### src/rtl/spi_pkg.sv
`default_nettype none
// ----------------------------------------------------------------------------
// spi_pkg : shared state type and length helpers for the SPI command sequencer
// Rev 1.0
// ----------------------------------------------------------------------------
package spi_pkg;

  typedef enum logic [2:0] {
    IDLE  = 3'd0,
    ISSUE = 3'd1,
    BUSY  = 3'd2,
    RESP  = 3'd3,
    GAP   = 3'd4
  } seq_state_t;

  // Widest transfer the mask helper supports; callers cast down to their width.
  localparam int MASK_W = 256;

  function automatic int spi_len_w(input int maxlen);
    return $clog2(maxlen) + 1;
  endfunction

  function automatic logic [MASK_W-1:0] len_mask(input int len);
    logic [MASK_W-1:0] m;
    m = '0;
    for (int i = 0; i < MASK_W; i++) begin
      m[i] = (i < len);
    end
    return m;
  endfunction

endpackage
`default_nettype wire

### src/rtl/spi_req_fifo.sv
`default_nettype none
// ----------------------------------------------------------------------------
// spi_req_fifo : first-word fall-through request FIFO, async active-low reset
// Rev 1.0
// ----------------------------------------------------------------------------
module spi_req_fifo #(
  parameter int DEPTH = 4,
  parameter int WIDTH = 38
) (
  input  logic                       clk,
  input  logic                       rst_n,
  input  logic                       push_i,
  input  logic [WIDTH-1:0]           wdata_i,
  input  logic                       pop_i,
  output logic [WIDTH-1:0]           rdata_o,
  output logic                       full_o,
  output logic                       empty_o,
  output logic [$clog2(DEPTH+1)-1:0] count_o
);

  localparam int PW = $clog2(DEPTH);
  localparam int CW = $clog2(DEPTH+1);

  logic [WIDTH-1:0] mem_q [DEPTH];
  logic [PW-1:0]    wr_q;
  logic [PW-1:0]    rd_q;
  logic [CW-1:0]    cnt_q;
  logic             do_push;
  logic             do_pop;

  assign full_o  = (cnt_q == CW'(DEPTH));
  assign empty_o = (cnt_q == '0);
  assign count_o = cnt_q;
  assign rdata_o = mem_q[rd_q];
  assign do_push = push_i & ~full_o;
  assign do_pop  = pop_i & ~empty_o;

  // DEPTH is a power of two, so pointers wrap naturally.
  always_ff @(posedge clk or negedge rst_n) begin
    if (!rst_n) begin
      mem_q <= '{default: '0};
      wr_q  <= '0;
      rd_q  <= '0;
      cnt_q <= '0;
    end else begin
      if (do_push) begin
        mem_q[wr_q] <= wdata_i;
        wr_q        <= wr_q + PW'(1);
      end
      if (do_pop) begin
        rd_q <= rd_q + PW'(1);
      end
      case ({do_push, do_pop})
        2'b10:   cnt_q <= cnt_q + CW'(1);
        2'b01:   cnt_q <= cnt_q - CW'(1);
        default: cnt_q <= cnt_q;
      endcase
    end
  end

endmodule
`default_nettype wire

### src/rtl/spi_cmd_seq.sv
`default_nettype none
// ----------------------------------------------------------------------------
// spi_cmd_seq : queues host SPI requests and paces them into spi_drv
// Rev 1.0
// ----------------------------------------------------------------------------
module spi_cmd_seq
  import spi_pkg::*;
#(
  parameter int SPI_MAXLEN = 32,
  parameter int DEPTH      = 4,
  parameter int GAP_CYCLES = 8,
  parameter int TIMEOUT    = 255
) (
  input  logic                              clk,
  input  logic                              sresetn,
  input  logic                              req_valid,
  output logic                              req_ready,
  input  logic [spi_len_w(SPI_MAXLEN)-1:0]  req_len,
  input  logic [SPI_MAXLEN-1:0]             req_wdata,
  output logic                              rsp_valid,
  input  logic                              rsp_ready,
  output logic [SPI_MAXLEN-1:0]             rsp_rdata,
  output logic                              rsp_err,
  output logic                              busy,
  output logic                              start_cmd,
  input  logic                              spi_drv_rdy,
  output logic [spi_len_w(SPI_MAXLEN)-1:0]  n_clks,
  output logic [SPI_MAXLEN-1:0]             tx_data,
  input  logic [SPI_MAXLEN-1:0]             rx_miso
);

  localparam int LW = spi_len_w(SPI_MAXLEN);
  localparam int FW = LW + SPI_MAXLEN;
  localparam int CW = $clog2(DEPTH+1);
  localparam int TW = $clog2(TIMEOUT+1);
  localparam int GW = (GAP_CYCLES > 0) ? $clog2(GAP_CYCLES+1) : 1;

  seq_state_t            state_q,     state_d;
  logic                  start_q,     start_d;
  logic [LW-1:0]         nclk_q,      nclk_d;
  logic [SPI_MAXLEN-1:0] tx_q,        tx_d;
  logic                  rsp_valid_q, rsp_valid_d;
  logic [SPI_MAXLEN-1:0] rdata_q,     rdata_d;
  logic                  err_q,       err_d;
  logic [TW-1:0]         to_cnt_q,    to_cnt_d;
  logic [GW-1:0]         gap_cnt_q,   gap_cnt_d;

  logic                  fifo_full;
  logic                  fifo_empty;
  logic                  fifo_pop;
  logic [CW-1:0]         fifo_count;
  logic [FW-1:0]         fifo_head;
  logic [LW-1:0]         head_len;
  logic [SPI_MAXLEN-1:0] head_wdata;
  logic                  len_ok;
  logic [SPI_MAXLEN-1:0] rx_mask;

  assign req_ready  = ~fifo_full;
  assign head_len   = fifo_head[FW-1:SPI_MAXLEN];
  assign head_wdata = fifo_head[SPI_MAXLEN-1:0];
  assign len_ok     = (head_len != '0) && (head_len <= LW'(SPI_MAXLEN));
  assign rx_mask    = SPI_MAXLEN'(len_mask(int'(nclk_q)));

  spi_req_fifo #(
    .DEPTH (DEPTH),
    .WIDTH (FW)
  ) u_fifo (
    .clk     (clk),
    .rst_n   (sresetn),
    .push_i  (req_valid & req_ready),
    .wdata_i ({req_len, req_wdata}),
    .pop_i   (fifo_pop),
    .rdata_o (fifo_head),
    .full_o  (fifo_full),
    .empty_o (fifo_empty),
    .count_o (fifo_count)
  );

  assign start_cmd = start_q;
  assign n_clks    = nclk_q;
  assign tx_data   = tx_q;
  assign rsp_valid = rsp_valid_q;
  assign rsp_rdata = rdata_q;
  assign rsp_err   = err_q;
  assign busy      = (state_q != IDLE) || (fifo_count != '0);

  always_ff @(posedge clk or negedge sresetn) begin
    if (!sresetn) begin
      state_q     <= IDLE;
      start_q     <= 1'b0;
      nclk_q      <= '0;
      tx_q        <= '0;
      rsp_valid_q <= 1'b0;
      rdata_q     <= '0;
      err_q       <= 1'b0;
      to_cnt_q    <= '0;
      gap_cnt_q   <= '0;
    end else begin
      state_q     <= state_d;
      start_q     <= start_d;
      nclk_q      <= nclk_d;
      tx_q        <= tx_d;
      rsp_valid_q <= rsp_valid_d;
      rdata_q     <= rdata_d;
      err_q       <= err_d;
      to_cnt_q    <= to_cnt_d;
      gap_cnt_q   <= gap_cnt_d;
    end
  end

  always_comb begin
    state_d     = state_q;
    start_d     = start_q;
    nclk_d      = nclk_q;
    tx_d        = tx_q;
    rsp_valid_d = rsp_valid_q;
    rdata_d     = rdata_q;
    err_d       = err_q;
    to_cnt_d    = to_cnt_q;
    gap_cnt_d   = gap_cnt_q;
    fifo_pop    = 1'b0;

    case (state_q)
      IDLE: begin
        if (!fifo_empty && spi_drv_rdy) begin
          fifo_pop = 1'b1;
          if (len_ok) begin
            nclk_d   = head_len;
            tx_d     = head_wdata;
            start_d  = 1'b1;
            to_cnt_d = '0;
            state_d  = ISSUE;
          end else begin
            err_d       = 1'b1;
            rdata_d     = '0;
            rsp_valid_d = 1'b1;
            state_d     = RESP;
          end
        end
      end
      ISSUE: begin
        to_cnt_d = to_cnt_q + TW'(1);
        if (!spi_drv_rdy) begin
          start_d  = 1'b0;
          to_cnt_d = '0;
          state_d  = BUSY;
        end else if (to_cnt_d == TW'(TIMEOUT)) begin
          start_d     = 1'b0;
          err_d       = 1'b1;
          rdata_d     = '0;
          rsp_valid_d = 1'b1;
          to_cnt_d    = '0;
          state_d     = RESP;
        end
      end
      BUSY: begin
        if (spi_drv_rdy) begin
          rdata_d     = rx_miso & rx_mask;
          err_d       = 1'b0;
          rsp_valid_d = 1'b1;
          state_d     = RESP;
        end
      end
      RESP: begin
        if (rsp_ready) begin
          rsp_valid_d = 1'b0;
          gap_cnt_d   = '0;
          state_d     = (GAP_CYCLES == 0) ? IDLE : GAP;
        end
      end
      GAP: begin
        gap_cnt_d = gap_cnt_q + GW'(1);
        if (gap_cnt_d == GW'(GAP_CYCLES)) begin
          gap_cnt_d = '0;
          state_d   = IDLE;
        end
      end
      default: state_d = IDLE;
    endcase
  end

endmodule
`default_nettype wire

### config.mk
export PLATFORM = asap7
export DESIGN_NAME = spi_cmd_seq
export DESIGN_NICKNAME = d
export VERILOG_FILES = /design/src/rtl/spi_pkg.sv /design/src/rtl/spi_req_fifo.sv /design/src/rtl/spi_cmd_seq.sv
export SDC_FILE = /design/constraint.sdc
export NUM_CORES = 1
export LEC_CHECK = 0
export BUFFER_PORTS_ARGS = -buffer_cell BUFx4_ASAP7_75t_R
export CAP_MARGIN = 0
export CELL_PAD_IN_SITES_DETAIL_PLACEMENT = 1
export CELL_PAD_IN_SITES_GLOBAL_PLACEMENT = 1
export CORE_MARGIN = 1
export CORE_UTILIZATION = 48
export CORNER = TC
export CTS_CLUSTER_DIAMETER = 20
export DETAILED_ROUTE_END_ITERATION = 8
export PLACE_DENSITY = 0.87
export SYNTH_ARGS = -nofsm -noshare
export SYNTH_HDL_FRONTEND = slang
export SYNTH_SLANG_ARGS = --single-unit
### constraint.sdc
# times in ps, capacitances in fF
create_clock -name clk -period 470 [get_ports clk]
set_input_delay 47 -clock clk [delete_from_list [all_inputs] [get_ports clk]]
set_output_delay 47 -clock clk [all_outputs]
set_load 5 [all_outputs]
### asap7_excerpts/config.mk
# Excerpt of asap7/config.mk
# A value set with ?= is a default, which the design's own settings replace.
export DONT_USE_CELLS          = *x1p*_ASAP7* *xp*_ASAP7*
export DONT_USE_CELLS          += SDF* ICG*
export PLACE_DENSITY ?= 0.60
export MIN_ROUTING_LAYER       ?= M2
export MIN_CLK_ROUTING_LAYER   ?= M4
export MAX_ROUTING_LAYER       ?= M7
### asap7_excerpts/tech.lef
# Excerpt of asap7/lef/asap7_tech_1x_201209.lef
LAYER M2
  TYPE ROUTING ;
  DIRECTION HORIZONTAL ;
  WIDTH 0.018 ;
  PITCH 0.045 0.036 ;
END M2
LAYER M3
  TYPE ROUTING ;
  DIRECTION VERTICAL ;
  PITCH 0.036 ;
  WIDTH 0.018 ;
END M3
LAYER M4
  TYPE ROUTING ;
  DIRECTION HORIZONTAL ;
  PITCH 0.048 ;
  WIDTH 0.024 ;
END M4
LAYER M5
  TYPE ROUTING ;
  DIRECTION VERTICAL ;
  PITCH 0.048 ;
  WIDTH 0.024 ;
END M5
LAYER M6
  TYPE ROUTING ;
  DIRECTION HORIZONTAL ;
  PITCH 0.064 ;
  WIDTH 0.032 ;
END M6
LAYER M7
  TYPE ROUTING ;
  DIRECTION VERTICAL ;
  PITCH 0.064 ;
  WIDTH 0.032 ;
  TYPE ROUTING ;
  DIRECTION VERTICAL ;
END M7
# Excerpt of asap7/lef/asap7sc7p5t_28_R_1x_220121a.lef
SITE asap7sc7p5t
  CLASS CORE ;
  SIZE 0.054 BY 0.270 ;
END asap7sc7p5t
### asap7_excerpts/setRC.tcl
# Excerpt of asap7/setRC.tcl
# kohm/um and fF/um, for estimates until the routed wires are extracted.
set_layer_rc -layer M2 -resistance 4.62311E-02 -capacitance 1.84542E-01
set_layer_rc -layer M3 -resistance 3.63251E-02 -capacitance 1.53955E-01
set_layer_rc -layer M4 -resistance 2.03083E-02 -capacitance 1.89434E-01
set_layer_rc -layer M5 -resistance 1.93005E-02 -capacitance 1.71593E-01
set_layer_rc -layer M6 -resistance 1.18619E-02 -capacitance 1.76146E-01
set_layer_rc -layer M7 -resistance 1.25311E-02 -capacitance 1.47030E-01
set_wire_rc -signal -resistance 3.23151E-02 -capacitance 1.73323E-01
set_wire_rc -clock -resistance 5.13971E-02 -capacitance 1.44549E-01
### asap7_excerpts/cells.lib
/* Parts of the Liberty data used for synthesis and timing (excerpt, values as in the source). It
   holds, for a selection of cell families, the type with the most total area after synthesis. Some
   cells of the worst setup path after synthesis are included. Delay tables are given for some arcs
   of that path, cut to the rows and columns near its slews and loads. Of an arc's conditions, only
   those that set its delay on the path are kept. All files have the units and conditions of the
   first. Other cells, attributes and tables are omitted. */
/* asap7/lib/NLDM/asap7sc7p5t_AO_RVT_TT_nldm_211120.lib.gz */
library (asap7sc7p5t_AO_RVT_TT_nldm_211120) {
  delay_model : table_lookup;
  capacitive_load_unit (1,ff);
  leakage_power_unit : "1pW";
  time_unit : "1ps";
  voltage_unit : "1V";
  nom_temperature : 25;
  nom_voltage : 0.7;
  operating_conditions (PVT_0P7V_25C) {
    process : 1;
    temperature : 25;
    voltage : 0.7;
  }
  lu_table_template (delay_template_7x7_x1) {
    variable_1 : input_net_transition;
    variable_2 : total_output_net_capacitance;
  }
  cell (AO21x1_ASAP7_75t_R) {
    area : 0.08748;
    leakage_power () {
      value : 121.333;
    }
    pin (Y) {
      direction : output;
      function : "(A1 * A2) + (B)";
      max_capacitance : 46.08;
      timing () {
        related_pin : "B";
        timing_sense : positive_unate;
        timing_type : combinational;
        when : "(!A1 * A2)";
        cell_fall (delay_template_7x7_x1) {
          index_1 ("20, 40, 80");
          index_2 ("0.72, 1.44");
          values ( \
            "24.6174, 27.6486", \
            "28.9417, 32.0751", \
            "35.149, 38.4277" \
          );
        }
      }
    }
    pin (A1) {
      direction : input;
      capacitance : 0.556025;
    }
    pin (A2) {
      direction : input;
      capacitance : 0.57002;
    }
    pin (B) {
      direction : input;
      capacitance : 0.570737;
    }
  }
}
/* asap7/lib/NLDM/asap7sc7p5t_INVBUF_RVT_TT_nldm_220122.lib.gz */
library (asap7sc7p5t_INVBUF_RVT_TT_nldm_211120) {
  lu_table_template (delay_template_7x7_x1) {
    variable_1 : input_net_transition;
    variable_2 : total_output_net_capacitance;
  }
  cell (BUFx3_ASAP7_75t_R) {
    area : 0.08748;
    pin (Y) {
      direction : output;
      function : "A";
      max_capacitance : 92.16;
      timing () {
        related_pin : "A";
        timing_sense : positive_unate;
        timing_type : combinational;
        cell_fall (delay_template_7x7_x1) {
          index_1 ("5, 10, 20");
          index_2 ("2.88, 5.76, 11.52");
          values ( \
            "18.8667, 22.6254, 29.2754", \
            "20.5664, 24.3236, 30.9962", \
            "24.2364, 27.9728, 34.4761" \
          );
        }
      }
    }
    pin (A) {
      direction : input;
      capacitance : 0.62959;
    }
  }
  cell (BUFx6f_ASAP7_75t_R) {
    area : 0.1458;
    pin (Y) {
      direction : output;
      function : "A";
      max_capacitance : 184.32;
      timing () {
        related_pin : "A";
        timing_sense : positive_unate;
        timing_type : combinational;
        cell_fall (delay_template_7x7_x1) {
          index_1 ("10, 20");
          index_2 ("2.88, 5.76");
          values ( \
            "17.6858, 19.9362", \
            "21.2604, 23.4789" \
          );
        }
      }
    }
    pin (A) {
      direction : input;
      capacitance : 1.20287;
    }
  }
}
/* asap7/lib/NLDM/asap7sc7p5t_OA_RVT_TT_nldm_211120.lib.gz */
library (asap7sc7p5t_OA_RVT_TT_nldm_211120) {
  lu_table_template (delay_template_7x7_x1) {
    variable_1 : input_net_transition;
    variable_2 : total_output_net_capacitance;
  }
  cell (OAI21x1_ASAP7_75t_R) {
    area : 0.11664;
    pin (Y) {
      direction : output;
      function : "(!A1 * !A2) + (!B)";
      max_capacitance : 46.08;
      timing () {
        related_pin : "B";
        timing_sense : negative_unate;
        timing_type : combinational;
        when : "(!A1 * A2)";
        cell_rise (delay_template_7x7_x1) {
          index_1 ("5, 10, 20");
          index_2 ("0.72, 1.44");
          values ( \
            "5.88369, 7.38164", \
            "7.60253, 9.22537", \
            "10.0604, 12.2765" \
          );
        }
      }
    }
    pin (A1) {
      direction : input;
      capacitance : 1.1124;
    }
    pin (A2) {
      direction : input;
      capacitance : 0.952497;
    }
    pin (B) {
      direction : input;
      capacitance : 1.25069;
    }
  }
}
/* asap7/lib/NLDM/asap7sc7p5t_SEQ_RVT_TT_nldm_220123.lib */
library (asap7sc7p5t_SEQ_RVT_TT_nldm_220123) {
  lu_table_template (delay_template_7x7) {
    variable_1 : input_net_transition;
    variable_2 : total_output_net_capacitance;
  }
  cell (DFFASRHQNx1_ASAP7_75t_R) {
    area : 0.37908;
    leakage_power () {
      value : 288.555;
    }
    pin (QN) {
      direction : output;
      function : "IQN";
      max_capacitance : 46.08;
      timing () {
        related_pin : "CLK";
        timing_sense : non_unate;
        timing_type : rising_edge;
        cell_fall (delay_template_7x7) {
          index_1 ("5, 10, 20");
          index_2 ("2.88, 5.76, 11.52");
          values ( \
            "67.2161, 80.6453, 102.26", \
            "68.9454, 82.3745, 103.994", \
            "72.3062, 85.7377, 107.359" \
          );
        }
      }
    }
    pin (CLK) {
      direction : input;
      capacitance : 0.462899;
    }
    pin (D) {
      direction : input;
      capacitance : 0.561679;
    }
    pin (RESETN) {
      direction : input;
      capacitance : 0.73979;
    }
    pin (SETN) {
      direction : input;
      capacitance : 1.07945;
    }
    ff (IQN,IQNN) {
      clear : "!SETN";
      clocked_on : "CLK";
      next_state : "!D";
      preset : "!RESETN";
    }
  }
}
/* asap7/lib/NLDM/asap7sc7p5t_SIMPLE_RVT_TT_nldm_211120.lib.gz */
library (asap7sc7p5t_SIMPLE_RVT_TT_nldm_211120) {
  lu_table_template (delay_template_7x7_x1) {
    variable_1 : input_net_transition;
    variable_2 : total_output_net_capacitance;
  }
  cell (AND4x2_ASAP7_75t_R) {
    area : 0.11664;
    pin (Y) {
      direction : output;
      function : "(A * B * C * D)";
      max_capacitance : 92.16;
      timing () {
        related_pin : "D";
        timing_sense : positive_unate;
        timing_type : combinational;
        cell_fall (delay_template_7x7_x1) {
          index_1 ("10, 20");
          index_2 ("2.88, 5.76, 11.52");
          values ( \
            "23.2069, 28.4141, 38.0777", \
            "26.9531, 32.1482, 41.8101" \
          );
        }
      }
    }
    pin (A) {
      direction : input;
      capacitance : 0.594102;
    }
    pin (B) {
      direction : input;
      capacitance : 0.551155;
    }
    pin (C) {
      direction : input;
      capacitance : 0.548683;
    }
    pin (D) {
      direction : input;
      capacitance : 0.565816;
    }
  }
  cell (NOR2x1_ASAP7_75t_R) {
    area : 0.08748;
    leakage_power () {
      value : 82.0628;
    }
    pin (Y) {
      direction : output;
      function : "(!A * !B)";
      max_capacitance : 46.08;
    }
    pin (A) {
      direction : input;
      capacitance : 1.00136;
    }
    pin (B) {
      direction : input;
      capacitance : 1.01718;
    }
  }
  cell (OR4x1_ASAP7_75t_R) {
    area : 0.10206;
    pin (Y) {
      direction : output;
      function : "(A) + (B) + (C) + (D)";
      max_capacitance : 46.08;
      timing () {
        related_pin : "B";
        timing_sense : positive_unate;
        timing_type : combinational;
        cell_fall (delay_template_7x7_x1) {
          index_1 ("5, 10, 20");
          index_2 ("0.72, 1.44, 2.88");
          values ( \
            "34.338, 38.4063, 45.0185", \
            "35.3552, 39.434, 46.0291", \
            "37.5363, 41.6042, 48.1986" \
          );
        }
      }
    }
    pin (A) {
      direction : input;
      capacitance : 0.596175;
    }
    pin (B) {
      direction : input;
      capacitance : 0.551855;
    }
    pin (C) {
      direction : input;
      capacitance : 0.547777;
    }
    pin (D) {
      direction : input;
      capacitance : 0.567232;
    }
  }
}
=== Yosys cells after proc, flatten, opt, wreduce, memory -nomap -nowiden ===
Index checks and enable logic that the tools add are counted.

* Bits in registers: 247
* Bits of input ports: 75
* Output and inout port bits: 75
* Word-level logic and storage cells: 151

* Add/subtract/negate cells: 6
* Magnitude comparators: 36
* Equality and inequality tests: 18
* Multiplexer cells: 45
* Bitwise gates (word level): 8
* Reduce and logical (&&, ||, !) cells: 22

{| class="wikitable"
|+ Operators with widths
! operator !! number
|-
| $mux W32 || 5
|-
| $bwmux W152 || 1
|-
| $mux W38 || 3
|-
| $lt A5 B6 Y1 const A || 16
|-
| $pmux W32 S3 || 1
|-
| $bmux W38 S2 || 1
|-
| $demux W38 S2 || 1
|-
| $lt A4 B6 Y1 const A || 8
|-
| $and A32 B32 Y32 || 1
|-
| $mux W8 || 4
|-
| $lt A3 B6 Y1 const A || 4
|-
| $mux W3 || 6
|-
| $ne A2 B2 Y1 const B || 8
|-
| $pmux W8 S2 || 1
|-
| $pmux W3 S5 || 1
|-
| $mux W1 || 13
|-
| $lt A1 B6 Y1 const A || 2
|-
| $lt A2 B6 Y1 const A || 2
|-
| $reduce_bool A3 Y1 || 3
|-
| $add A8 B1 Y8 const B || 1
|-
| $eq A8 B8 Y1 const B || 1
|-
| $mux W4 || 2
|-
| $pmux W4 S2 || 1
|-
| $reduce_and A7 Y1 || 1
|-
| 34 further kinds || 48
|}

=== Logic depth before layout (Yosys ltp) ===
* Depth in word-level cells: 9
* Depth in mapped cells: 11
* Depth with buffers taken out: 7

=== Hierarchy ===
From an unflattened synthesis, not the netlist that was laid out.

* Cell total of the unflattened synthesis: 1307
* Area total of the unflattened synthesis: 185.924 sq um

{| class="wikitable"
|+ By module, submodules not included
! module !! times used !! cells an instance !! area an instance (sq um) !! sequential area each (sq um)
|-
| spi_req_fifo || 1 || 834 || 120.154 || 60.274
|-
| spi_cmd_seq || 1 || 473 || 65.770 || 33.359
|}

=== Worst setup path after synthesis ===
Ideal clock, no wire load.

* Path kind: register to register
* From: reg to_cnt_q[6]
* To: reg rdata_q[23] (netlist: rsp_rdata[23])
* Library setup time: 26.9 ps
* Data arrival time: 345.0 ps
* Required time: 443.1 ps
* Slack: 98.1 ps
* Cell stages (with the launch flop): 10
* Buffers on the path: 2
* Period minus slack after synthesis: 371.9 ps
* Path through: DFFASRHQNx1 > OR4x1 > OR5x1 > AND4x2 > OR4x1 > AO21x1 > BUFx6f > BUFx3 > OR4x1 > OAI21x1

* Longest elaborated chain between the ends: 4

{| class="wikitable"
|+ RTL lines
! what !! RTL line !! RTL
|-
| start, declared || spi_cmd_seq.sv:45 || <nowiki>logic [TW-1:0] to_cnt_q, to_cnt_d;</nowiki>
|-
| start signal, assigned || spi_cmd_seq.sv:106 || <nowiki>to_cnt_q <= to_cnt_d;</nowiki>
|-
| $add A8 B1 Y8 || spi_cmd_seq.sv:142 || <nowiki>to_cnt_d = to_cnt_q + TW'(1);</nowiki>
|-
| $eq A8 B8 Y1 || spi_cmd_seq.sv:147 || <nowiki>end else if (to_cnt_d == TW'(TIMEOUT)) begin</nowiki>
|-
| $ne A2 B2 Y1 (no line) || -- ||
|-
| $reduce_and A6 Y1 (no line) || -- ||
|-
| end signal, assigned || spi_cmd_seq.sv:104 || <nowiki>rdata_q <= rdata_d;</nowiki>
|-
| end, declared || spi_cmd_seq.sv:43 || <nowiki>logic [SPI_MAXLEN-1:0] rdata_q, rdata_d;</nowiki>
|}

No other way between the ends.
A chain may end at the register's enable or synchronous reset.

=== Worst setup path in the final report ===
* From: reg u_fifo.rd_q[0]
* To: reg tx_q[7] (netlist: tx_data[7])

* Longest elaborated chain between the ends: 7
* Elaborated cells between the ends (all ways): 8
* Classes of those cells: order compare: 1; mux: 3; bitwise: 1; reduce/logical: 3

{| class="wikitable"
|+ RTL lines
! what !! RTL line !! RTL
|-
| start, declared || spi_req_fifo.sv:26 || <nowiki>logic [PW-1:0] rd_q;</nowiki>
|-
| start signal, assigned || spi_req_fifo.sv:51 || <nowiki>rd_q <= rd_q + PW'(1);</nowiki>
|-
| $not A2 Y3 (not written as such) * || spi_req_fifo.sv:34 || <nowiki>assign rdata_o = mem_q[rd_q];</nowiki>
|-
| $bmux W38 S2 * || spi_req_fifo.sv:34 ||
|-
| $mux W38 (not written as such) * (2 in a row) || spi_req_fifo.sv:34 ||
|-
| $le A6 B6 Y1 or $reduce_bool A6 Y1 (tied branches) || spi_cmd_seq.sv:61 || <nowiki>assign len_ok = (head_len != '0) && (head_len <= LW'(SPI_MAXLEN));</nowiki>
|-
| $logic_and A1 B1 Y1 || spi_cmd_seq.sv:61 ||
|-
| $reduce_and A3 Y1 (no line) || -- ||
|-
| end signal, assigned || spi_cmd_seq.sv:102 || <nowiki>tx_q <= tx_d;</nowiki>
|-
| end, declared || spi_cmd_seq.sv:41 || <nowiki>logic [SPI_MAXLEN-1:0] tx_q, tx_d;</nowiki>
|}

Mark *: on every way between the ends. The rest lies on a longest branch, timed or not. The select of a mux whose other input is x is not followed.

=== Cells and area after synthesis, for the excerpt's cell types ===
{| class="wikitable"
|+ Instances and area
! library cell !! number !! area of all instances (sq um)
|-
| DFFASRHQNx1 || 247 || 93.633
|-
| AO21x1 || 211 || 18.458
|-
| NOR2x1 || 165 || 14.434
|-
| OAI21x1 || 64 || 7.465
|-
| OR4x1 || 19 || 1.939
|-
| BUFx6f || 7 || 1.021
|-
| BUFx3 || 9 || 0.787
|-
| AND4x2 || 1 || 0.117
|-
| other types (25) || 576 || 48.741
|-
| all cells || 1299 || 186.595
|}

=== Cell delays on the worst setup path before layout ===
Ideal clock, no wire load.

* Path kind: register to register
* Launch clock arrival: 0.0 ps

{| class="wikitable"
|+ Arcs
! library cell !! arc !! edges !! input slew (ps) !! fanout !! load (fF) !! cell delay (ps)
|-
| DFFASRHQNx1 || CLK to QN || rise to fall || 0.0 || 4 || 3.37 || 67.8
|-
| OR4x1 || D to Y || fall to fall || 41.3 || 1 || 0.51 || 41.9
|-
| OR5x1 || E to Y || fall to fall || 12.8 || 1 || 0.55 || 46.0
|-
| AND4x2 || D to Y || fall to fall || 15.1 || 6 || 3.53 || 26.3
|-
| OR4x1 || B to Y || fall to fall || 16.6 || 2 || 1.57 || 41.5
|-
| AO21x1 || B to Y || fall to fall || 20.3 || 1 || 1.20 || 26.7
|-
| BUFx6f || A to Y || fall to fall || 13.9 || 8 || 5.75 || 21.3
|-
| BUFx3 || A to Y || fall to fall || 11.3 || 10 || 5.56 || 24.5
|-
| OR4x1 || B to Y || fall to fall || 17.0 || 1 || 1.25 || 39.9
|-
| OAI21x1 || B to Y || fall to rise || 17.9 || 1 || 0.56 || 9.1
|}

* Data arrival time: 345.0 ps
* Required time: 443.1 ps
* Slack: 98.1 ps

==> metrics.md <==
| Metric | Value |
|---|---|
| DRT iter0 DRCs | `264` |
| Ant. Diodes | `0` |
| Clock Sinks | `247` |
| Slowest CP cell | `DFFASRHQNx1` |
| Slew HR | `39.4%` |
| Die span in y | `21.7 um` |
| Deepest clock path buffer count | `3` |
| Antenna-violating nets left | `0` |
| WL M2 | `1.52 mm` |
| Syn Area/Cell | `0.144 sq um` |
| Clock-pin slew on the worst setup and hold paths | `17 ps` |
| Initial Util | `48.8%` |
| TritonCTS buffer count | `30` |
| # hold bufs at CTS | `118` |
| DR pass1 iterations | `4` |
| Cell taking the most area after synthesis | `DFFASRHQNx1` |
| Top-area cell type share of the netlist area | `50.2%` |
| Die area | `472 sq um` |
| Peak Freq | `2.16 GHz` |
| Reg2Reg Depth | `9` |
| Crit path kind | `flop to flop` |
| M4 routed WL | `370 um` |
| Worst EP arrival | `543 ps` |
| HP Class | `input port to asynchronous set/reset pin` |
| Post-placement cell count | `1,770` |
| Core area | `382 sq um` |
| Setup crit start kind | `flop` |
| Seq/Total Area, Yosys | `50.2%` |
| M3 WL post-DR | `2.17 mm` |
| Overall Global Routing Usage | `10.6%` |
| Footprint of the multi-input gates | `78.5 sq um` |
| WL final | `4.17 mm` |
| Synth warnings | `1` |
| Hpwl dp | `2.64 mm` |
| CP peak stage delay | `71 ps` |
| Synth-to-Final Area Change | `22.4%` |
| R2r setup slk | `7 ps` |
| FF/Latch Area | `93.6 sq um` |
| Final Hold Vio Count | `0` |
| WP data required | `550 ps` |
| CTS root buf | `BUFx4` |
| Top-count cell post-synth | `DFFASRHQNx1` |
| Fillers | `2,773` |
| Min Tclk post-route | `463 ps` |
| First-pass GRT wire length | `6.69 mm` |
| Setup_tns | `0 ps` |
| Fin nets | `1,852` |
| PD cells | `16,700 mW/mm^2` |
| # setup viols final | `0` |
| Pins Over Slew Limit | `0` |
| Post CTS Setup Buffer Count | `0` |
| Skew-Pair Late Insertion Delay | `104 ps` |
| Post-Layout Cell Count | `1,942` |
| DR vias | `13,400` |
| Async S/R FF share, synth | `100%` |
| Top post-synthesis cells by count | `DFFASRHQNx1, AO21x1, NOR2x1, INVx1, NAND2x1` |
| Reg2Reg Launch Point | `u_fifo.rd_q[0]` |
| Area contributors post-synth | `DFFASRHQNx1, AO21x1, NOR2x1` |
| Grt total ovfl | `0` |
| CP max FO | `56` |
| Yosys cell types | `33` |
| Layout Utilization | `59.8%` |
| H-tree depth | `1` |
| DIE WIDTH | `21.7 um` |
| Status | `finished, final reports clean` |
| Worst-Margin Slew | `194 ps` |
| I/O Buffers | `149` |
| Flops & latches, synth | `247` |
| Worst hold slack | `6.24 ps` |
| CP endpoint kind | `flop` |
| Cells after synthesis | `1,299` |
| Cell family with the largest share of critical-path delay | `simple AND/OR/NAND/NOR gates` |
| Post-Syn Area | `187 sq um` |
| Dominant synthesized flop cell | `DFFASRHQNx1` |
| RSZ-0062 raised after global routing | `false` |
| GP Congestion | `0.549` |
| Vias in the first global route | `13,000` |
| Row cnt | `72` |
| Reg2reg end | `tx_data[7]` |
| Final Skew | `9.05 ps` |
| CTS tree | `done` |
| Power Total | `3.82 mW` |
| Tcrit/Tclk final | `98.4%` |
| Boundary Pins | `150` |
| Layout cell share with drive strength beyond 1 | `28.6%` |
| Critical path, cell by cell | `BUFx6f > AND2x2 > AOI211x1 > OR4x1 > OR4x1 > AO21x2 > BUFx6f > NAND2x1 > OA21x2` |
| Wire per inst | `2.15 um` |
| VDD IR max | `5850 uV` |
| Max-Cap Viols | `0` |
| Vias per cell | `6.91` |
| # DRC | `0` |
| Leak pwr | `151 nW` |
| Largest net degree at the start of global routing | `83` |
| Buffers and inverters on the worst path | `2` |
-- cells in the final DEF, fill, tap and decap left out, types with 10 or more instances in the layout --
master	count
OA21x2	51
AND3x1	25
OR2x2	38
OA211x2	39
BUFx2	127
BUFx4	151
AO21x1	210
OAI21x1	64
INVx1	150
BUFx8	40
TIEHIx1	247
NAND2x1	82
BUFx3	10
OR4x1	19
AND2x2	23
NOR2x1	165
OR3x1	44
DFFASRHQNx1	247
-- tightest hold or removal path: stages --
cell and delay, ps:
BUFx2 13, BUFx2 15, BUFx2 17, BUFx6f 18, BUFx6f 31
-- metal layers --
metal  GRT usage, %  part of all wire, %  vias up
M7                0                    0        -
M6                0                    0        0
M5             2.17                  2.6        0
M4             1.81                  8.9      113
M3             22.8                   52      737
M2             24.8                   37     7583
M1                -                    -     4986
-- report_power, final --
group          switching (mW)  internal, mW
clock                   0.218         0.325
combinational            1.02         0.943
sequential              0.270          1.05
-- area by class of cell --
type,count,share of cell area (%)
Inverter,152,2.94
Clock buffer,53,3.59
Timing Repair Buffer,287,11.5
Tie cell,247,4.73
Sequential cell,247,41.0
Tap cell,144,1.84
Multi-Input combinational cell,812,34.4
-- flip-flops by register name, summed over array words and instances (netlist names) --
register	flops
u_fifo.mem_q	152
rsp_rdata	32
tx_data	32
to_cnt_q	8
n_clks	6
gap_cnt_q	4
state_q	3
u_fifo.count_o	3
u_fifo.rd_q	2
u_fifo.wr_q	2
rsp_err	1
rsp_valid	1
start_cmd	1
-- how the worst max path moves through the flow --
stage / startpoint / to / slack (ps) / depth (start not counted)
after floorplan: to_cnt_q[6] / rsp_rdata[23] / 98 / 9
after global placement: u_fifo.rd_q[0] / to_cnt_q[6] / 48 / 9
after detailed placement: u_fifo.rd_q[0] / to_cnt_q[3] / 45 / 9
after CTS: u_fifo.rd_q[0] / tx_data[8] / 39 / 9
after global routing: u_fifo.rd_q[0] / tx_data[7] / 10 / 9
final: u_fifo.rd_q[0] / tx_data[7] / 7 / 9
-- through the flow --
step | setup slack [ps] | area (sq um)
detailed placement | 44.8 | 211
CTS | 39.1 | 228
global route | 9.87 | 228
finish | 7.29 | 228
global placement | 48.2 | 211
floorplan | 98.1 | 197
-- kinds of logic (layout without fill, tap and decap cells) --
kind of cell / Yosys count / after routing / synth area share, %
xor+xnor: 8 / 8 / 0.688
other cells: 1 / 247 / 0.0234
simple gates: 408 / 408 / 19.4
compound gates: 396 / 396 / 22.0
buf+inv: 239 / 492 / 7.71
flops: 247 / 247 / 50.2
Power figures use the tool's default switching activity.
